[src/rtl/spi_frame_seq_pkg.sv]
// Shared definitions for the SPI frame sequencer: FSM states, fill byte and
// the width helper for the chip-select delay counter.
package spi_frame_seq_pkg;

  typedef enum logic [2:0] {
    ST_IDLE    = 3'd0,
    ST_SETUP   = 3'd1,
    ST_SEND    = 3'd2,
    ST_WAIT_RX = 3'd3,
    ST_HOLD    = 3'd4,
    ST_FIN     = 3'd5
  } state_e;

  localparam logic [7:0] FILL_BYTE      = 8'hFF;
  localparam int         CS_DLY_DEFAULT = 4;

  // The delay counter only has to reach CS_DLY-1.
  function automatic int dly_cnt_width(input int dly);
    return (dly <= 2) ? 1 : $clog2(dly);
  endfunction

endpackage

[src/rtl/sync_fifo.sv]
// Single-clock first-word-fall-through FIFO; the head word is visible on
// data_o whenever empty_o is low.
module sync_fifo #(
  parameter int WIDTH      = 8,
  parameter int ADDR_WIDTH = 4
) (
  input  logic             clk_i,
  input  logic             rst_i,
  input  logic             push_i,
  input  logic [WIDTH-1:0] data_i,
  input  logic             pop_i,
  output logic [WIDTH-1:0] data_o,
  output logic             full_o,
  output logic             empty_o
);

  localparam int DEPTH = 1 << ADDR_WIDTH;

  logic [WIDTH-1:0]      mem_q [DEPTH];
  logic [ADDR_WIDTH-1:0] wr_ptr_q;
  logic [ADDR_WIDTH-1:0] rd_ptr_q;
  logic [ADDR_WIDTH:0]   count_q;
  logic                  do_push;
  logic                  do_pop;

  assign empty_o = (count_q == '0);
  assign full_o  = (count_q == (ADDR_WIDTH + 1)'(DEPTH));
  assign do_pop  = pop_i && !empty_o;
  // A pop in the same cycle frees the slot, so a push into a full FIFO is kept.
  assign do_push = push_i && (!full_o || do_pop);
  assign data_o  = mem_q[rd_ptr_q];

  // NOTE: the storage array is deliberately left out of reset; only the
  // pointers and count need a known value, and a reset-free array maps to RAM.
  always_ff @(posedge clk_i) begin
    if (do_push) mem_q[wr_ptr_q] <= data_i;
  end

  // NOTE: clocked state uses non-blocking assignments so every register
  // samples the pre-edge values regardless of statement order.
  always_ff @(posedge clk_i or posedge rst_i) begin
    if (rst_i) begin
      wr_ptr_q <= '0;
      rd_ptr_q <= '0;
      count_q  <= '0;
    end else begin
      if (do_push) wr_ptr_q <= wr_ptr_q + 1'b1;
      if (do_pop)  rd_ptr_q <= rd_ptr_q + 1'b1;
      case ({do_push, do_pop})
        2'b10:   count_q <= count_q + 1'b1;
        2'b01:   count_q <= count_q - 1'b1;
        default: count_q <= count_q;
      endcase
    end
  end

endmodule

[src/rtl/spi_frame_seq.sv]
// Multi-byte SPI transaction sequencer: frames CS_N around LEN bytes fed one
// at a time to SPI_cont and collects the returned bytes into an RX FIFO.
module spi_frame_seq
  import spi_frame_seq_pkg::*;
#(
  parameter int         ADDR_WIDTH = 4,
  parameter int         LEN_WIDTH  = 8,
  parameter int         CS_DLY     = CS_DLY_DEFAULT,
  parameter logic [7:0] FILL       = FILL_BYTE
) (
  input  logic                 CLK,
  input  logic                 RST,
  input  logic                 TX_STB,
  input  logic [7:0]           TX_DATA,
  output logic                 TX_FULL,
  input  logic                 RX_STB,
  output logic [7:0]           RX_DATA,
  output logic                 RX_EMPTY,
  output logic                 RX_OVF,
  input  logic                 START,
  input  logic [LEN_WIDTH-1:0] LEN,
  output logic                 BUSY,
  output logic                 DONE,
  output logic                 CS_N,
  output logic                 SPI_W_STB,
  output logic [7:0]           SPI_W_DATA,
  input  logic                 SPI_W_READY,
  input  logic                 SPI_R_STB,
  input  logic [7:0]           SPI_R_DATA
);

  localparam int             DLY_W    = dly_cnt_width(CS_DLY);
  localparam logic [DLY_W-1:0] DLY_LAST = DLY_W'(CS_DLY - 1);

  state_e               state_q;
  logic [LEN_WIDTH-1:0] remaining_q;
  logic [DLY_W-1:0]     dly_q;
  logic                 cs_n_q;
  logic                 busy_q;
  logic                 done_q;
  logic                 w_stb_q;
  logic [7:0]           w_data_q;
  logic                 rx_ovf_q;

  logic       tx_pop;
  logic       tx_empty;
  logic [7:0] tx_head;
  logic       rx_push;
  logic       rx_full;
  logic       rx_drop;

  sync_fifo #(.WIDTH(8), .ADDR_WIDTH(ADDR_WIDTH)) u_tx_fifo (
    .clk_i   (CLK),
    .rst_i   (RST),
    .push_i  (TX_STB),
    .data_i  (TX_DATA),
    .pop_i   (tx_pop),
    .data_o  (tx_head),
    .full_o  (TX_FULL),
    .empty_o (tx_empty)
  );

  sync_fifo #(.WIDTH(8), .ADDR_WIDTH(ADDR_WIDTH)) u_rx_fifo (
    .clk_i   (CLK),
    .rst_i   (RST),
    .push_i  (rx_push),
    .data_i  (SPI_R_DATA),
    .pop_i   (RX_STB),
    .data_o  (RX_DATA),
    .full_o  (rx_full),
    .empty_o (RX_EMPTY)
  );

  // NOTE: every always_comb output gets a default first so no path leaves it
  // unassigned, which would otherwise infer a latch.
  always_comb begin
    tx_pop  = 1'b0;
    rx_push = 1'b0;
    case (state_q)
      ST_SEND:    tx_pop  = SPI_W_READY && !tx_empty;
      ST_WAIT_RX: rx_push = SPI_R_STB;
      default:    ;
    endcase
  end

  assign rx_drop = rx_push && rx_full && !(RX_STB && !RX_EMPTY);

  always_ff @(posedge CLK or posedge RST) begin
    if (RST) begin
      state_q     <= ST_IDLE;
      remaining_q <= '0;
      dly_q       <= '0;
      cs_n_q      <= 1'b1;
      busy_q      <= 1'b0;
      done_q      <= 1'b0;
      w_stb_q     <= 1'b0;
      w_data_q    <= '0;
      rx_ovf_q    <= 1'b0;
    end else begin
      done_q   <= 1'b0;
      w_stb_q  <= 1'b0;
      w_data_q <= '0;
      if (rx_drop) rx_ovf_q <= 1'b1;

      case (state_q)
        ST_IDLE: begin
          if (START) begin
            busy_q <= 1'b1;
            if (LEN != '0) begin
              remaining_q <= LEN;
              rx_ovf_q    <= 1'b0;
              cs_n_q      <= 1'b0;
              dly_q       <= '0;
              state_q     <= ST_SETUP;
            end else begin
              state_q <= ST_FIN;
            end
          end
        end
        ST_SETUP: begin
          if (dly_q == DLY_LAST) begin
            dly_q   <= '0;
            state_q <= ST_SEND;
          end else begin
            dly_q <= dly_q + 1'b1;
          end
        end
        ST_SEND: begin
          if (SPI_W_READY) begin
            w_stb_q  <= 1'b1;
            w_data_q <= tx_empty ? FILL : tx_head;
            state_q  <= ST_WAIT_RX;
          end
        end
        ST_WAIT_RX: begin
          if (SPI_R_STB) begin
            remaining_q <= remaining_q - 1'b1;
            dly_q       <= '0;
            state_q     <= (remaining_q == LEN_WIDTH'(1)) ? ST_HOLD : ST_SEND;
          end
        end
        ST_HOLD: begin
          if (dly_q == DLY_LAST) begin
            dly_q   <= '0;
            cs_n_q  <= 1'b1;
            state_q <= ST_FIN;
          end else begin
            dly_q <= dly_q + 1'b1;
          end
        end
        ST_FIN: begin
          done_q  <= 1'b1;
          busy_q  <= 1'b0;
          state_q <= ST_IDLE;
        end
        default: begin
          cs_n_q  <= 1'b1;
          busy_q  <= 1'b0;
          state_q <= ST_IDLE;
        end
      endcase
    end
  end

  assign CS_N       = cs_n_q;
  assign BUSY       = busy_q;
  assign DONE       = done_q;
  assign SPI_W_STB  = w_stb_q;
  assign SPI_W_DATA = w_data_q;
  assign RX_OVF     = rx_ovf_q;

endmodule

[config.mk]
export PLATFORM = asap7
export DESIGN_NAME = spi_frame_seq
export DESIGN_NICKNAME = d
export VERILOG_FILES = /design/src/rtl/spi_frame_seq_pkg.sv /design/src/rtl/sync_fifo.sv /design/src/rtl/spi_frame_seq.sv
export SDC_FILE = /design/constraint.sdc
export NUM_CORES = 1
export LEC_CHECK = 0
export ABC_AREA = 1
export BUFFER_PORTS_ARGS = -buffer_cell BUFx2_ASAP7_75t_R
export CAP_MARGIN = 20
export CORE_UTILIZATION = 40
export CORNER = TC
export DETAILED_ROUTE_END_ITERATION = 12
export PLACE_DENSITY = 0.64
export SLEW_MARGIN = 40
export SYNTH_ARGS = -nofsm -noshare
export SYNTH_HDL_FRONTEND = slang
export SYNTH_SLANG_ARGS = --single-unit
[constraint.sdc]
# times in ps, capacitances in fF
create_clock -name CLK -period 400 [get_ports CLK]
set_input_delay 20 -clock CLK [delete_from_list [all_inputs] [get_ports CLK]]
set_output_delay 20 -clock CLK [all_outputs]
set_load 2 [all_outputs]
[asap7_excerpts/config.mk]
# Excerpt of asap7/config.mk
# The design's config.mk overrides what is set with ?=.
export DONT_USE_CELLS          = *x1p*_ASAP7* *xp*_ASAP7*
export DONT_USE_CELLS          += SDF* ICG*
export IO_PLACER_H             ?= M4
export IO_PLACER_V             ?= M5
export PLACE_DENSITY ?= 0.60
export MIN_ROUTING_LAYER       ?= M2
export MIN_CLK_ROUTING_LAYER   ?= M4
export MAX_ROUTING_LAYER       ?= M7
[asap7_excerpts/tech.lef]
# Excerpt of asap7/lef/asap7_tech_1x_201209.lef
LAYER M2
  TYPE ROUTING ;
  DIRECTION HORIZONTAL ;
  WIDTH 0.018 ;
  PITCH 0.045 0.036 ;
END M2
LAYER M3
  TYPE ROUTING ;
  DIRECTION VERTICAL ;
  PITCH 0.036 ;
  WIDTH 0.018 ;
END M3
LAYER M4
  TYPE ROUTING ;
  DIRECTION HORIZONTAL ;
  PITCH 0.048 ;
  WIDTH 0.024 ;
END M4
LAYER M5
  TYPE ROUTING ;
  DIRECTION VERTICAL ;
  PITCH 0.048 ;
  WIDTH 0.024 ;
END M5
LAYER M6
  TYPE ROUTING ;
  DIRECTION HORIZONTAL ;
  PITCH 0.064 ;
  WIDTH 0.032 ;
END M6
LAYER M7
  TYPE ROUTING ;
  DIRECTION VERTICAL ;
  PITCH 0.064 ;
  WIDTH 0.032 ;
  TYPE ROUTING ;
  DIRECTION VERTICAL ;
END M7
# Excerpt of asap7/lef/asap7sc7p5t_28_R_1x_220121a.lef
SITE asap7sc7p5t
  CLASS CORE ;
  SIZE 0.054 BY 0.270 ;
END asap7sc7p5t
[asap7_excerpts/setRC.tcl]
# Excerpt of asap7/setRC.tcl
# kohm/um and fF/um, for estimates until the routed wires are extracted.
set_layer_rc -layer M2 -resistance 4.62311E-02 -capacitance 1.84542E-01
set_layer_rc -layer M3 -resistance 3.63251E-02 -capacitance 1.53955E-01
set_layer_rc -layer M4 -resistance 2.03083E-02 -capacitance 1.89434E-01
set_layer_rc -layer M5 -resistance 1.93005E-02 -capacitance 1.71593E-01
set_layer_rc -layer M6 -resistance 1.18619E-02 -capacitance 1.76146E-01
set_layer_rc -layer M7 -resistance 1.25311E-02 -capacitance 1.47030E-01
set_wire_rc -signal -resistance 3.23151E-02 -capacitance 1.73323E-01
set_wire_rc -clock -resistance 5.13971E-02 -capacitance 1.44549E-01
[asap7_excerpts/cells.lib]
/* Parts of the Liberty data used for synthesis and timing (excerpt, values as in the source).
   Cells: for some kinds of gate, the type with the most instances after synthesis of the first run.
   It also covers part of the worst setup path after synthesis of the first run. Delay tables are
   given for some arcs of that path, cut to the rows and columns near its slews and loads. Where
   several tables fit an arc's edges, the slowest sets its delay; tables that set no delay on this
   path are left out. The other tables are samples, cut to their first index points. All files have
   the units and conditions of the first. Other cells, attributes and tables are omitted. */
/* asap7/lib/NLDM/asap7sc7p5t_AO_RVT_TT_nldm_211120.lib.gz */
library (asap7sc7p5t_AO_RVT_TT_nldm_211120) {
  delay_model : table_lookup;
  capacitive_load_unit (1,ff);
  leakage_power_unit : "1pW";
  time_unit : "1ps";
  voltage_unit : "1V";
  nom_temperature : 25;
  nom_voltage : 0.7;
  operating_conditions (PVT_0P7V_25C) {
    process : 1;
    temperature : 25;
    voltage : 0.7;
  }
  cell (AO21x1_ASAP7_75t_R) {
    area : 0.08748;
    leakage_power () {
      value : 121.333;
    }
    pin (Y) {
      direction : output;
      function : "(A1 * A2) + (B)";
    }
    pin (A1) {
      direction : input;
      capacitance : 0.556025;
      rise_capacitance : 0.556025;
      fall_capacitance : 0.547479;
    }
    pin (A2) {
      direction : input;
      capacitance : 0.57002;
      rise_capacitance : 0.57002;
      fall_capacitance : 0.56961;
    }
    pin (B) {
      direction : input;
      capacitance : 0.570737;
      rise_capacitance : 0.56451;
      fall_capacitance : 0.570737;
    }
  }
}
/* asap7/lib/NLDM/asap7sc7p5t_INVBUF_RVT_TT_nldm_220122.lib.gz */
library (asap7sc7p5t_INVBUF_RVT_TT_nldm_211120) {
  lu_table_template (delay_template_7x7_x1) {
    variable_1 : input_net_transition;
    variable_2 : total_output_net_capacitance;
  }
  cell (BUFx6f_ASAP7_75t_R) {
    area : 0.1458;
    pin (Y) {
      direction : output;
      function : "A";
      timing () {
        related_pin : "A";
        timing_sense : positive_unate;
        timing_type : combinational;
        cell_rise (delay_template_7x7_x1) {
          index_1 ("10, 20, 40");
          index_2 ("5.76, 11.52");
          values ( \
            "18.8364, 23.095", \
            "22.1322, 26.3731", \
            "27.1907, 31.4782" \
          );
        }
      }
    }
    pin (A) {
      direction : input;
      capacitance : 1.20287;
      rise_capacitance : 1.20169;
      fall_capacitance : 1.20287;
    }
  }
  cell (INVx1_ASAP7_75t_R) {
    area : 0.04374;
    leakage_power () {
      value : 51.1588;
    }
    pin (Y) {
      direction : output;
      function : "!A";
    }
    pin (A) {
      direction : input;
      capacitance : 0.619928;
      rise_capacitance : 0.619928;
      fall_capacitance : 0.619647;
    }
  }
  cell (INVx3_ASAP7_75t_R) {
    area : 0.0729;
    pin (Y) {
      direction : output;
      function : "!A";
      timing () {
        related_pin : "A";
        timing_sense : negative_unate;
        timing_type : combinational;
        cell_rise (delay_template_7x7_x1) {
          index_1 ("5, 10, 20");
          index_2 ("2.88, 5.76");
          values ( \
            "7.67368, 11.4875", \
            "9.49277, 13.3293", \
            "12.6132, 17.0909" \
          );
        }
      }
    }
    pin (A) {
      direction : input;
      capacitance : 1.76686;
      rise_capacitance : 1.76574;
      fall_capacitance : 1.76686;
    }
  }
}
/* asap7/lib/NLDM/asap7sc7p5t_SEQ_RVT_TT_nldm_220123.lib */
library (asap7sc7p5t_SEQ_RVT_TT_nldm_220123) {
  lu_table_template (delay_template_7x7) {
    variable_1 : input_net_transition;
    variable_2 : total_output_net_capacitance;
  }
  power_lut_template (passive_power_template_7x1) {
    variable_1 : input_transition_time;
  }
  cell (DFFASRHQNx1_ASAP7_75t_R) {
    area : 0.37908;
    pin (QN) {
      direction : output;
      function : "IQN";
      timing () {
        related_pin : "CLK";
        timing_sense : non_unate;
        timing_type : rising_edge;
        cell_fall (delay_template_7x7) {
          index_1 ("5, 10");
          index_2 ("0.72, 1.44, 2.88");
          values ( \
            "52.3163, 58.133, 67.2161", \
            "54.0278, 59.8579, 68.9454" \
          );
        }
      }
    }
    pin (CLK) {
      direction : input;
      capacitance : 0.462899;
      rise_capacitance : 0.462899;
      fall_capacitance : 0.461096;
    }
    pin (D) {
      direction : input;
      capacitance : 0.561679;
      rise_capacitance : 0.561679;
      fall_capacitance : 0.558755;
    }
    pin (RESETN) {
      direction : input;
      capacitance : 0.73979;
      rise_capacitance : 0.73979;
      fall_capacitance : 0.737324;
    }
    pin (SETN) {
      direction : input;
      capacitance : 1.07945;
      rise_capacitance : 1.07724;
      fall_capacitance : 1.07945;
    }
    ff (IQN,IQNN) {
      clear : "!SETN";
      clocked_on : "CLK";
      next_state : "!D";
      preset : "!RESETN";
    }
  }
  cell (DFFHQNx1_ASAP7_75t_R) {
    area : 0.2916;
    leakage_power () {
      value : 229.737;
    }
    pin (QN) {
      direction : output;
      function : "IQN";
    }
    pin (CLK) {
      direction : input;
      capacitance : 0.474736;
      rise_capacitance : 0.474467;
      fall_capacitance : 0.474736;
      internal_power () {
        when : "(!D * !QN)";
        fall_power (passive_power_template_7x1) {
          index_1 ("5, 10");
          values ( \
            "0.573837, 0.570405" \
          );
        }
      }
    }
    pin (D) {
      direction : input;
      capacitance : 0.558822;
      rise_capacitance : 0.558822;
      fall_capacitance : 0.555706;
    }
    ff (IQN,IQNN) {
      clocked_on : "CLK";
      next_state : "!D";
    }
  }
}
/* asap7/lib/NLDM/asap7sc7p5t_SIMPLE_RVT_TT_nldm_211120.lib.gz */
library (asap7sc7p5t_SIMPLE_RVT_TT_nldm_211120) {
  lu_table_template (delay_template_7x7_x1) {
    variable_1 : input_net_transition;
    variable_2 : total_output_net_capacitance;
  }
  power_lut_template (power_template_7x7_x1) {
    variable_1 : input_transition_time;
    variable_2 : total_output_net_capacitance;
  }
  cell (FAx1_ASAP7_75t_R) {
    area : 0.20412;
    pin (CON) {
      direction : output;
      function : "(!A * !B) + (!A * !CI) + (!B * !CI)";
      timing () {
        related_pin : "A";
        timing_sense : negative_unate;
        timing_type : combinational;
        when : "(B * !CI)";
        cell_rise (delay_template_7x7_x1) {
          index_1 ("40, 80, 160");
          index_2 ("1.44, 2.88, 5.76, 11.52");
          values ( \
            "35.0914, 46.5197, 69.115, 114.216", \
            "43.8283, 56.6794, 79.5396, 124.83", \
            "56.0466, 71.9696, 99.0218, 146.441" \
          );
        }
      }
    }
    pin (SN) {
      direction : output;
      function : "(A * B * !CI) + (A * !B * CI) + (!A * B * CI) + (!A * !B * !CI)";
    }
    pin (A) {
      direction : input;
      capacitance : 1.82696;
      rise_capacitance : 1.82329;
      fall_capacitance : 1.82696;
    }
    pin (B) {
      direction : input;
      capacitance : 1.99671;
      rise_capacitance : 1.99586;
      fall_capacitance : 1.99671;
    }
    pin (CI) {
      direction : input;
      capacitance : 1.49446;
      rise_capacitance : 1.4923;
      fall_capacitance : 1.49446;
    }
  }
  cell (NAND2x1_ASAP7_75t_R) {
    area : 0.08748;
    pin (Y) {
      direction : output;
      function : "(!A) + (!B)";
      timing () {
        related_pin : "B";
        timing_sense : negative_unate;
        timing_type : combinational;
        cell_fall (delay_template_7x7_x1) {
          index_1 ("10, 20, 40");
          index_2 ("0.72, 1.44");
          values ( \
            "8.14373, 10.2745", \
            "10.2158, 13.1088", \
            "12.9037, 16.8992" \
          );
        }
      }
    }
    pin (A) {
      direction : input;
      capacitance : 0.990183;
      rise_capacitance : 0.990183;
      fall_capacitance : 0.953971;
    }
    pin (B) {
      direction : input;
      capacitance : 0.990331;
      rise_capacitance : 0.988843;
      fall_capacitance : 0.990331;
    }
  }
  cell (NOR2x1_ASAP7_75t_R) {
    area : 0.08748;
    leakage_power () {
      value : 82.0628;
    }
    pin (Y) {
      direction : output;
      function : "(!A * !B)";
      internal_power () {
        related_pin : "B";
        rise_power (power_template_7x7_x1) {
          index_1 ("5, 10");
          index_2 ("0.72, 1.44");
          values ( \
            "0.228081, 0.232551", \
            "0.22085, 0.227728" \
          );
        }
      }
    }
    pin (A) {
      direction : input;
      capacitance : 1.00136;
      rise_capacitance : 0.963743;
      fall_capacitance : 1.00136;
    }
    pin (B) {
      direction : input;
      capacitance : 1.01718;
      rise_capacitance : 1.01718;
      fall_capacitance : 1.01471;
    }
  }
  cell (NOR3x1_ASAP7_75t_R) {
    area : 0.16038;
    pin (Y) {
      direction : output;
      function : "(!A * !B * !C)";
      timing () {
        related_pin : "A";
        timing_sense : negative_unate;
        timing_type : combinational;
        cell_fall (delay_template_7x7_x1) {
          index_1 ("20, 40, 80");
          index_2 ("2.88, 5.76");
          values ( \
            "21.1043, 30.5789", \
            "27.5127, 37.5618", \
            "36.6271, 50.0996" \
          );
        }
      }
    }
    pin (A) {
      direction : input;
      capacitance : 1.31584;
      rise_capacitance : 1.31584;
      fall_capacitance : 1.31276;
    }
    pin (B) {
      direction : input;
      capacitance : 1.27821;
      rise_capacitance : 1.22697;
      fall_capacitance : 1.27821;
    }
    pin (C) {
      direction : input;
      capacitance : 1.2352;
      rise_capacitance : 1.17855;
      fall_capacitance : 1.2352;
    }
  }
  cell (XOR2x2_ASAP7_75t_R) {
    area : 0.16038;
    pin (Y) {
      direction : output;
      function : "(A * !B) + (!A * B)";
      timing () {
        related_pin : "A";
        timing_sense : negative_unate;
        timing_type : combinational;
        when : "B";
        cell_rise (delay_template_7x7_x1) {
          index_1 ("10, 20");
          index_2 ("1.44, 2.88, 5.76");
          values ( \
            "33.7981, 37.603, 44.1245", \
            "37.0541, 40.8184, 47.3287" \
          );
        }
      }
    }
    pin (A) {
      direction : input;
      capacitance : 0.920837;
      rise_capacitance : 0.839147;
      fall_capacitance : 0.920837;
    }
    pin (B) {
      direction : input;
      capacitance : 0.972031;
      rise_capacitance : 0.972031;
      fall_capacitance : 0.964337;
    }
  }
}
# [Use of the excerpt's cells after synthesis of the first run]
[synth_cell_usage] cell="INVx1" count=324 total_area_um2=14.172
[synth_cell_usage] cell="NOR2x1" count=312 total_area_um2=27.294
[synth_cell_usage] cell="AO21x1" count=260 total_area_um2=22.745
[synth_cell_usage] cell="DFFHQNx1" count=256 total_area_um2=74.650
[synth_cell_usage] cell="NAND2x1" count=162 total_area_um2=14.172
[synth_cell_usage] cell="DFFASRHQNx1" count=52 total_area_um2=19.712
[synth_cell_usage] cell="BUFx6f" count=45 total_area_um2=6.561
[synth_cell_usage] cell="XOR2x2" count=23 total_area_um2=3.689
[synth_cell_usage] cell="FAx1" count=2 total_area_um2=0.408
[synth_cell_usage] cell="NOR3x1" count=2 total_area_um2=0.321
[synth_cell_usage] cell="INVx3" count=2 total_area_um2=0.146
[synth_cell_usage] cell="types not in the excerpt (24)" count=592 total_area_um2=64.837
[synth_cell_usage] cell="total" count=2032 total_area_um2=248.706

# [Worst setup path after synthesis of the first run, arc by arc]
# No wires, ideal clock.
[synth_launch] kind="reg-to-reg" launch_clk_at_ps=0.0
[synth_arcs] cell="DFFASRHQNx1" pins="CLK->QN" edge_in_out="rise->fall" input_slew_ps=0.0 fanout=1 load_cap_fF=1.20 cell_delay_ps=54.5
[synth_arcs] cell="BUFx6f" pins="A->Y" edge_in_out="fall->fall" input_slew_ps=25.6 fanout=6 load_cap_fF=6.51 cell_delay_ps=25.7
[synth_arcs] cell="INVx3" pins="A->Y" edge_in_out="fall->rise" input_slew_ps=12.5 fanout=3 load_cap_fF=3.60 cell_delay_ps=11.3
[synth_arcs] cell="NOR2x2" pins="B->Y" edge_in_out="rise->fall" input_slew_ps=13.8 fanout=3 load_cap_fF=5.30 cell_delay_ps=17.1
[synth_arcs] cell="NAND3x2" pins="A->Y" edge_in_out="fall->rise" input_slew_ps=33.5 fanout=2 load_cap_fF=2.30 cell_delay_ps=20.8
[synth_arcs] cell="BUFx6f" pins="A->Y" edge_in_out="rise->rise" input_slew_ps=23.1 fanout=10 load_cap_fF=11.41 cell_delay_ps=27.1
[synth_arcs] cell="NOR3x1" pins="A->Y" edge_in_out="rise->fall" input_slew_ps=21.1 fanout=5 load_cap_fF=5.72 cell_delay_ps=30.9
[synth_arcs] cell="FAx1" pins="A->CON" edge_in_out="fall->rise" input_slew_ps=53.5 fanout=4 load_cap_fF=3.99 cell_delay_ps=58.7
[synth_arcs] cell="INVx1" pins="A->Y" edge_in_out="rise->fall" input_slew_ps=90.7 fanout=3 load_cap_fF=3.59 cell_delay_ps=38.3
[synth_arcs] cell="NAND3x1" pins="B->Y" edge_in_out="fall->rise" input_slew_ps=43.8 fanout=1 load_cap_fF=0.99 cell_delay_ps=25.9
[synth_arcs] cell="NAND2x1" pins="B->Y" edge_in_out="rise->fall" input_slew_ps=25.4 fanout=1 load_cap_fF=0.92 cell_delay_ps=11.8
[synth_arcs] cell="XOR2x2" pins="A->Y" edge_in_out="fall->rise" input_slew_ps=13.5 fanout=1 load_cap_fF=0.56 cell_delay_ps=32.6
[synth_path_end] arrival_time_ps=354.7 t_required_ps=381.1 slack_ps=26.5

==> flow_summary.yaml, run 1 <==
yosys:
  avgSynthCellArea_sq_um: 0.122
  synth_cells: 2032
  synth_seq_cells: 308
  ys_types: 35
  synth_top_cell_by_area: "DFFHQNx1"
  ys.flop_type: "DFFHQNx1"
  synth_warnings: 1
  yosysMostFrequentCell: "INVx1"
  async_reset_ff_frac: 0.169
  syn-cell-area_sq_um: 249
  synth_top_area_frac: 0.300
  netlist_top_cells_count: "324 x INVx1, 312 x NOR2x1, 260 x AO21x1"
  synthTopCellsByArea: "DFFHQNx1 30%, NOR2x1 11%, AO21x1 9.1%"
  ys_seq_area_frac: 0.379
critical_path:
  r2r_cells: 8
  worstReg2RegStart: "u_tx_fifo.count_q[2]"
  crit_required_ps: 480
  crit_path_max_fanout: 9
  worstSetupEndpointType: "flip-flop"
  worstSetupStartpointType: "flip-flop"
  worstReg2RegEnd: "u_tx_fifo.mem_q[5][3]"
  arrival_ps: 464
  ff2ff_setup_slack_ps: 16
  crit_type: "reg -> reg"
routing:
  ant_nets: 0
  wl_m3_mm: 2.49
  dr_wl_m4_um: 307
  drc: 0
  first_iter_violations: 285
  wl_per_cell_um: 2.12
  vias: 16136
  dr.pass1.iters: 4
  post_drt_via_cell_ratio: 6.90
  wl_m2_mm: 2.07
  totalWireLength_mm: 4.95
power_and_ir_drop:
  internal_power_mw: 3.33
  power_density_nw_per_um2: 20800
  vdd_drop_max_uv: 7750
  power_leakage_nw: 206
  seq_power_share: 0.349
  p_sw_mw: 2.20
  sw_frac_of_total: 0.398
  p_clk_frac: 0.137
  power_frac_comb: 0.514
clocking:
  cts_tree: "done"
  clock_latency_ps: 89
  numCtsBuffers: 19
  cts_root_buf: "BUFx8"
  clkTransAtPathRegs_ps: 17
  htreeDepth: 1
  cts.sink_count: 308
  cts.path.max_buffers: 3
place:
  io_buffers: 53
  globalplace.congestion: 0.552
  dp.cells: 2249
  dp_hpwl_mm: 3.29
job:
  cap_viol_max_count: 0
run_status:
  status: "complete, no violations"
floorplanning:
  fp-row-count: 92
  die_h_um: 26.9
  core_area_sq_um: 618
  dieWidth_um: 26.9
  die_area_sq_um: 725
  start_util: 0.402
  io_pins: 54
sta:
  fin_hold_ws_ps: 3.77
  rsz0062_at_grt: "false"
  fin_crit_sh: 0.959
  max_freq_ghz: 2.61
  fin_crit_ps: 384
  fin_tns_setup_ps: 0
  worst_clock_skew_ps: 8.04
  slew_viol_final: 0
  setup_viol: 0
  slew_headroom: 0.491
  worst_pin_slew_ps: 163
  hold_violations: 0
min_path:
  hold-path-endpoint: "remaining_q[6]"
  min_from: "LEN[6]"
  hold_path.class: "in -> reg"
  min_delay_path_depth: 6
finish:
  antenna_cells: 0
  fillerInstances: 3053
  layout-drive-gt1-share: 0.174
  nets: 2174
  syn_to_final_growth_pct: 6.86
  final_cells: 2337
grt:
  overflow: 0
  grt_pass1_wl_mm: 7.84
  grt_pass1_vias: 15261
  track_usage: 0.0816
  grt_max_degree: 65
## placed cells by master, fill, tap and decap left out, types with 23 or more instances in the layout
cell | netlist | routed
AND3x1 | 27 | 23
AO21x1 | 260 | 260
AOI21x1 | 162 | 162
BUFx2 | 77 | 106
BUFx3 | 1 | 47
DFFASRHQNx1 | 52 | 52
DFFHQNx1 | 256 | 256
INVx1 | 324 | 316
NAND2x1 | 162 | 162
NAND2x2 | 37 | 37
NOR2x1 | 312 | 312
OA21x2 | 78 | 78
OAI21x1 | 147 | 147
TIEHIx1 | 1 | 52
XOR2x2 | 23 | 23
## metal layers
metal / part of all wire / track usage
M5: 0.017 / 0.0118
M7: 0 / 0
M2: 0.42 / 0.199
M3: 0.50 / 0.172
M6: 0 / 0
M4: 0.062 / 0.0108
## flip-flops by register name, indices dropped and copies added (netlist names)
| register | flops |
|---|---|
| dly_q | 2 |
| DONE | 1 |
| u_rx_fifo.mem_q | 128 |
| SPI_W_DATA | 8 |
| u_tx_fifo.wr_ptr_q | 4 |
| remaining_q | 8 |
| u_rx_fifo.count_q | 5 |
| SPI_W_STB | 1 |
| CS_N | 1 |
| BUSY | 1 |
| u_rx_fifo.rd_ptr_q | 4 |
| state_q | 3 |
| RX_OVF | 1 |
| u_tx_fifo.mem_q | 128 |
| u_tx_fifo.count_q | 5 |
| u_tx_fifo.rd_ptr_q | 4 |
| u_rx_fifo.wr_ptr_q | 4 |
## worst max path at each step
stage	end	start	cells past startpoint	slack, ps
2_1_floorplan	u_tx_fifo.count_q[2]	state_q[2]	11	26
3_3_place_gp	u_rx_fifo.mem_q[12][5]	state_q[1]	8	17
3_5_place_dp	u_rx_fifo.mem_q[14][5]	state_q[1]	8	13
4_1_cts	RX_DATA[3]	u_rx_fifo.rd_ptr_q[0]	8	1
5_1_grt	u_tx_fifo.count_q[2]	state_q[1]	9	0.3
6_report	u_tx_fifo.mem_q[5][3]	u_tx_fifo.count_q[2]	8	16
## cell type report
class	count	area, sq um	share of cell area
well taps	184	5.37	0.0202
repair buffers	166	13.9	0.0522
flip-flops and latches	308	94.4	0.355
clock inverters	3	0.248	0.000933
tie cells	52	2.27	0.00856
inverters	326	14.5	0.0544
clock buffers	30	8.06	0.0303
multi-input cells	1268	127	0.478
## critical path, stage by stage, from the launching register on
cell and delay [ps]:
DFFASRHQNx1 76, NAND2x2 36, NOR2x2 18, AND2x4 22
AOI21x1 47, AND3x1 87, NAND2x2 49, NOR2x1 22
NOR2x1 12
## logic make-up (layout without fill, tap and decap cells)
| kind of cell | Yosys count | after routing | synth area share |
|---|---|---|---|
| compound gates | 652 | 652 | 0.271 |
| xor+xnor | 25 | 25 | 0.0161 |
| fa+ha+maj | 2 | 2 | 0.00164 |
| buf+inv | 455 | 525 | 0.110 |
| flops | 308 | 308 | 0.379 |
| other cells | 1 | 52 | 0.000176 |
| simple gates | 589 | 589 | 0.222 |
## metrics by stage
| step | area [sq um] | total power, mW | setup WS, ps | utilization |
|---|---|---|---|---|
| 6_report | 266 | 5.53 | 16.2 | 0.430 |
| 4_1_cts | 265 | 5.53 | 0.995 | 0.429 |
| 2_1_floorplan | 251 | 4.48 | 26.5 | - |
| 3_3_place_gp | 252 | 4.75 | 17.4 | 0.408 |
| 3_5_place_dp | 253 | 4.78 | 12.8 | 0.410 |
| 5_1_grt | 266 | 5.73 | 0.322 | 0.430 |
## power by group through the flow
stage	registers, mW	logic (mW)	clock network (mW)
after floorplan	1.93	2.55	0
after global placement	1.96	2.79	0
after detailed placement	1.96	2.82	0
after CTS	1.93	2.84	0.767
after global routing	1.95	2.99	0.792
final	1.93	2.84	0.757
## what timing repair did
action,CTS,global route
setup endpoints to repair,7,107
hold endpoints to repair,311,0
resized for setup,1,7
pin swaps,0,0
setup buffers,0,4
hold buffers,51,0
Power figures use the tool's default switching activity.
==> inputs of run 2 (changes only) <==
Settings changed: HOLD_SLACK_MARGIN set to 12.0, SLEW_MARGIN 40 to 10.
==> run 2 against run 1 <==
  * Total power shrank 0.38%
  * Final area is essentially flat
  * Sequential share of layout area is essentially flat
  * Utilization about the same
  * Highest routed layer unchanged
  * Sequential cell count did not move
  * Register-to-register slack worse by 2 ps
  * Die area unchanged
  * Sequential power barely moved
  * Clock skew up 1.5 ps
==> flow_summary.yaml, run 2 (synthesis gave the netlist of run 1 again) <==
place:
  globalplace.congestion: 0.552
  dp.cells: 2240
  place_ws_ps: 12.4
  io_buffers: 53
  dp_hpwl_mm: 3.28
sta:
  fin_crit_sh: 0.965
  fin_crit_ps: 386
  worst_pin_slew_ps: 221
  hold_violations: 0
  setup_slack_ps: 13.9
  max_freq_ghz: 2.59
  slew_viol_final: 0
  rsz0062_at_grt: "false"
  slew_headroom: 0.308
  setup_viol: 0
  fin_tns_setup_ps: 0
  worst_clock_skew_ps: 9.50
grt:
  grt_pass1_wl_mm: 7.86
  track_usage: 0.0820
  overflow: 0
  grt_pass1_vias: 15227
  grt_max_degree: 65
floorplanning:
  io_pins: 54
  die_h_um: 26.9
  die_area_sq_um: 725
  start_util: 0.402
  fp-row-count: 92
  dieWidth_um: 26.9
  core_area_sq_um: 618
power_and_ir_drop:
  p_sw_mw: 2.20
  seq_power_share: 0.350
  power_mw: 5.51
  power_leakage_nw: 205
  sw_frac_of_total: 0.400
  power_frac_comb: 0.518
  vdd_drop_max_uv: 6360
  power_density_nw_per_um2: 20700
  internal_power_mw: 3.30
  p_clk_frac: 0.132
routing:
  vias: 16300
  ant_nets: 0
  wl_per_cell_um: 2.13
  drc: 0
  dr.pass1.iters: 3
  first_iter_violations: 241
  totalWireLength_mm: 4.98
  post_drt_via_cell_ratio: 6.96
finish:
  layout-drive-gt1-share: 0.173
  syn_to_final_growth_pct: 6.76
  nets: 2179
  final_common_cell: "INVx1"
  antenna_cells: 0
  final_util: 0.429
  final_cell_mix: "322 x INVx1, 312 x NOR2x1, 260 x AO21x1"
  final_cells: 2341
  reg.largest.list: "u_rx_fifo.mem_q (128), u_tx_fifo.mem_q (128)"
critical_path:
  crit_chain: "NAND2x2, NOR2x2, AND2x4, AOI21x1, AND3x1, BUFx6f, AOI21x1, NOR2x1"
  crit_slowest_cell: "AND3x1"
  cp_common_cell: "AOI21x1"
  worstReg2RegEnd: "u_tx_fifo.mem_q[15][0]"
  crit_required_ps: 474
  worstSetupStartpointType: "flip-flop"
  critPathLaunch: "u_tx_fifo.count_q[3]"
  slowest_delay_ps: 87
  worstReg2RegStart: "u_tx_fifo.count_q[3]"
  endpoint: "u_tx_fifo.mem_q[15][0]"
  worstSetupEndpointType: "flip-flop"
  r2r_cells: 8
  crit_type: "reg -> reg"
  ff2ff_setup_slack_ps: 14
  crit_path_max_fanout: 14
  arrival_ps: 460
job:
  cap_viol_max_count: 0
min_path:
  hold_path.class: "in -> async"
run_status:
  status: "complete, no violations"
clocking:
  cts_tree: "done"
  cts.path.max_buffers: 3
  clkTransAtPathRegs_ps: 19
  htreeDepth: 1
  cts_root_buf: "BUFx8"
  clock_latency_ps: 90
  cts.sink_count: 308
  numCtsBuffers: 19
run 2: cell types whose count changed in the layout (fill, tap and decap cells not counted), moves of 3 or more:
cell and change:
BUFx2 +14, INVx1 +6, INVx2 -5, BUFx6f -4
BUFx3 -3
run 2: worst min path at each step:
stage | from | to | slack [ps] | cells past startpoint
final | RST | DONE | 17 | 7
after global routing | RST | DONE | 17 | 7
after global placement | RST | u_rx_fifo.count_q[4] | 25 | 2
after detailed placement | RST | u_rx_fifo.count_q[4] | 25 | 2
after floorplan | LEN[6] | remaining_q[6] | 27 | 2
after CTS | RST | DONE | 13 | 7
run 2: per-stage QoR:
stage / cell area, sq um / hold WS (ps)
after floorplan: 251 / 26.5
final: 266 / 17.1
after global placement: 252 / 24.9
after global routing: 266 / 17.0
after CTS: 265 / 13.3
after detailed placement: 252 / 24.7
run 2: worst max-delay path, delay by kind of cell (launching register included):
kind / cells / cell delay, ps
simple gates: 5 / 175
compound gates: 2 / 61
flops: 1 / 78
buf+inv: 1 / 45
run 2: cell type report:
type | count | area (sq um)
clock buffer | 29 | 7.51
sequential | 308 | 94.4
multi-input combinational | 1268 | 127
inverter | 326 | 14.4
fill | 3107 | 353
tap | 184 | 5.37
clock inverter | 3 | 0.496
timing repair buffer | 171 | 13.9
tie | 52 | 2.27
run 2: power by group through the flow:
stage	Sequential [mW]	Combinational [mW]	Clock, mW
3_5_place_dp	1.96	2.81	0
6_report	1.93	2.85	0.728
2_1_floorplan	1.93	2.55	0
4_1_cts	1.93	2.84	0.735
5_1_grt	1.95	3.00	0.760
3_3_place_gp	1.96	2.79	0
run 2: layer usage:
metal  routed length [um]  global-route usage  vias to the layer above
M1                      -                   -                     6539
M2                   2060               0.200                     9068
M3                   2500               0.173                      609
M4                    314              0.0104                       84
M5                    105              0.0126                        0
M6                      0                   0                        0
M7                      0                   0                        -
run 2: timing repair:
item,in CTS,in global routing
gates resized for setup,1,9
setup buffers,0,5
hold endpoints to repair,210,0
setup endpoints to repair,6,65
hold buffers,64,0
==> inputs of run 3 (changes only) <==
Settings changed: ABC_AREA 1 to unset.
==> run 3 against run 2 <==
  * Area after synthesis down 11%
  * Wire length shrank 12%
  * Critical path depth stayed put
  * Total power down 13%
  * Maximum frequency is 0.80% lower
  * Cell count decreased by 15%
  * Clock power shrank 5.5%
  * Final area shrank 9.1%
  * Largest cell class unchanged
==> flow_summary.yaml, run 3 <==
critical_path:
  worstReg2RegStart: "u_tx_fifo.count_q[0]"
  ff2ff_setup_slack_ps: 42
  crit_slowest_cell: "DFFASRHQNx1"
  crit_chain: "BUFx6f, BUFx6f, NAND2x1, OA211x2, OR3x1, AND3x1, AO21x1, BUFx2"
  r2r_cells: 8
  worstSetupEndpointType: "output port"
  crit_type: "reg -> out"
  worstReg2RegEnd: "u_tx_fifo.count_q[4]"
  crit_path_max_fanout: 27
  crit_required_ps: 380
  slowest_delay_ps: 64
  arrival_ps: 369
  worstSetupStartpointType: "flip-flop"
  cp_common_cell: "BUFx6f"
yosys:
  synth_seq_cells: 308
  yosysMostFrequentCell: "NAND2x1"
  ys.flop_type: "DFFHQNx1"
  ys_seq_area_frac: 0.426
  async_reset_ff_frac: 0.169
  synth_top_cell_by_area: "DFFHQNx1"
  synthTopCellsByArea: "DFFHQNx1 34%, NAND2x1 12%, OA21x2 12%"
  synth_cells: 1671
  netlist_top_cells_count: "311 x NAND2x1, 260 x OA21x2, 256 x DFFHQNx1"
  ys_types: 42
  avgSynthCellArea_sq_um: 0.133
  syn-cell-area_sq_um: 222
  synth_top_area_frac: 0.337
  synth_warnings: 1
min_path:
  min_delay_path_depth: 4
  hold_path.class: "in -> reg"
  min_from: "SPI_R_DATA[2]"
  hold-path-endpoint: "u_rx_fifo.mem_q[6][2]"
floorplanning:
  core_area_sq_um: 545
  start_util: 0.406
  fp-row-count: 86
  die_area_sq_um: 652
  die_h_um: 25.5
  dieWidth_um: 25.5
  io_pins: 54
run_status:
  status: "complete, no violations"
finish:
  nets: 1841
  fillerInstances: 2613
  antenna_cells: 0
  layout-drive-gt1-share: 0.378
  syn_to_final_growth_pct: 8.83
  final_common_cell: "NAND2x1"
  final_util: 0.442
  final_cell_mix: "311 x NAND2x1, 260 x OA21x2, 256 x DFFHQNx1"
  reg.largest.list: "u_rx_fifo.mem_q (128), u_tx_fifo.mem_q (128)"
sta:
  worst_clock_skew_ps: 7.69
  hold_violations: 0
  fin_crit_sh: 0.973
  slew_headroom: 0.486
  setup_viol: 0
  slew_viol_final: 0
  fin_crit_ps: 389
  rsz0062_at_grt: "false"
  setup_slack_ps: 10.8
  worst_pin_slew_ps: 165
  fin_tns_setup_ps: 0
  max_freq_ghz: 2.57
clocking:
  cts.path.max_buffers: 3
  clock_latency_ps: 88
  cts_root_buf: "BUFx8"
  cts_tree: "done"
  cts.sink_count: 308
  htreeDepth: 1
  numCtsBuffers: 19
  clkTransAtPathRegs_ps: 17
routing:
  vias: 14780
  ant_nets: 0
  post_drt_via_cell_ratio: 7.42
  drc: 0
  totalWireLength_mm: 4.38
  wl_per_cell_um: 2.20
  dr.pass1.iters: 4
  first_iter_violations: 248
power_and_ir_drop:
  power_density_nw_per_um2: 20000
  vdd_drop_max_uv: 6340
  power_leakage_nw: 200
grt:
  overflow: 0
  grt_pass1_wl_mm: 6.86
  track_usage: 0.0802
  grt_pass1_vias: 13285
  grt_max_degree: 67
place:
  dp_hpwl_mm: 2.72
  globalplace.congestion: 0.546
  place_ws_ps: 39.5
  io_buffers: 53
job:
  cap_viol_max_count: 0
run 3: cell types whose count changed after synthesis, moves of 34 or more:
cell / change
AOI21x1: -159
NAND2x1: +149
INVx1: -204
BUFx6f: -42
AND2x2: +70
NOR2x1: -294
NAND2x2: -35
OA21x2: +182
AOI22x1: +34
OA211x2: +60
AO21x1: -134
OAI21x1: -126
run 3: stage by stage:
step                hold WS (ps)  total power, mW  cell area [sq um]  instances
floorplan                   27.8             3.88                224       1722
global placement            47.5             4.10                227       1864
detailed placement          49.0             4.12                227       1864
CTS                         13.5             4.83                241       1990
global route                12.8             4.98                241       1991
finish                      15.6             4.82                241       1991
run 3: cells by family after synthesis:
logic type / after synthesis / share of synthesized area
buf+inv: 249 / 0.0715
compound gates: 532 / 0.260
simple gates: 560 / 0.227
xor+xnor: 19 / 0.0138
fa+ha+maj: 2 / 0.00184
other cells: 1 / 0.000197
flops: 308 / 0.426
run 3: worst max path at each step:
stage                                     start                   end  slack (ps)  depth (start not counted)
after global routing      u_rx_fifo.rd_ptr_q[1]            RX_DATA[3]           2                          7
after global placement     u_tx_fifo.count_q[0]  u_tx_fifo.count_q[4]          49                          8
final                     u_rx_fifo.rd_ptr_q[0]            RX_DATA[0]          11                          8
after CTS                 u_rx_fifo.rd_ptr_q[1]            RX_DATA[7]           2                          6
after floorplan            u_tx_fifo.count_q[2]  u_tx_fifo.count_q[4]          25                          9
after detailed placement   u_tx_fifo.count_q[0]  u_tx_fifo.count_q[4]          39                          8
run 3: routing by layer:
layer  wire, um  global-route usage
M5           75              0.0110
M3         2090               0.162
M4          294              0.0125
M7            0                   0
M6            0                   0
M2         1920               0.204
run 3: area by class of cell:
type                    count  area [sq um]  share of cell area
clock buffers              29          7.00              0.0290
clock inverters             3         0.510             0.00212
inverters                 123          5.50              0.0228
multi-input cells        1113           111               0.462
flip-flops and latches    308          94.4               0.391
well taps                 172          5.02              0.0208
tie cells                  52          2.27             0.00943
repair buffers            191          15.2              0.0629
run 3: what timing repair did:
item / 4_1_cts / 5_1_grt
resized for setup: 3 / 2
gates cloned: 0 / 0
setup endpoints to repair: 8 / 8
setup buffers: 2 / 0
hold buffers: 92 / 1
endpoints found under the hold margin: 314 / 1
run 3: worst max-delay path, delay by kind of cell, from the launching register on:
kind	cells	cell delay [ps]
AO/OA/AOI/OAI	2	62
buffers and inverters	3	79
flip-flops	1	64
AND/OR/NAND/NOR	3	63
run 3: report_power, final:
group	switching, mW	total [mW]	internal, mW
registers	0.306	1.93	1.62
clock network	0.323	0.688	0.365
logic	1.00	2.20	1.19
total	1.63	4.82	3.18
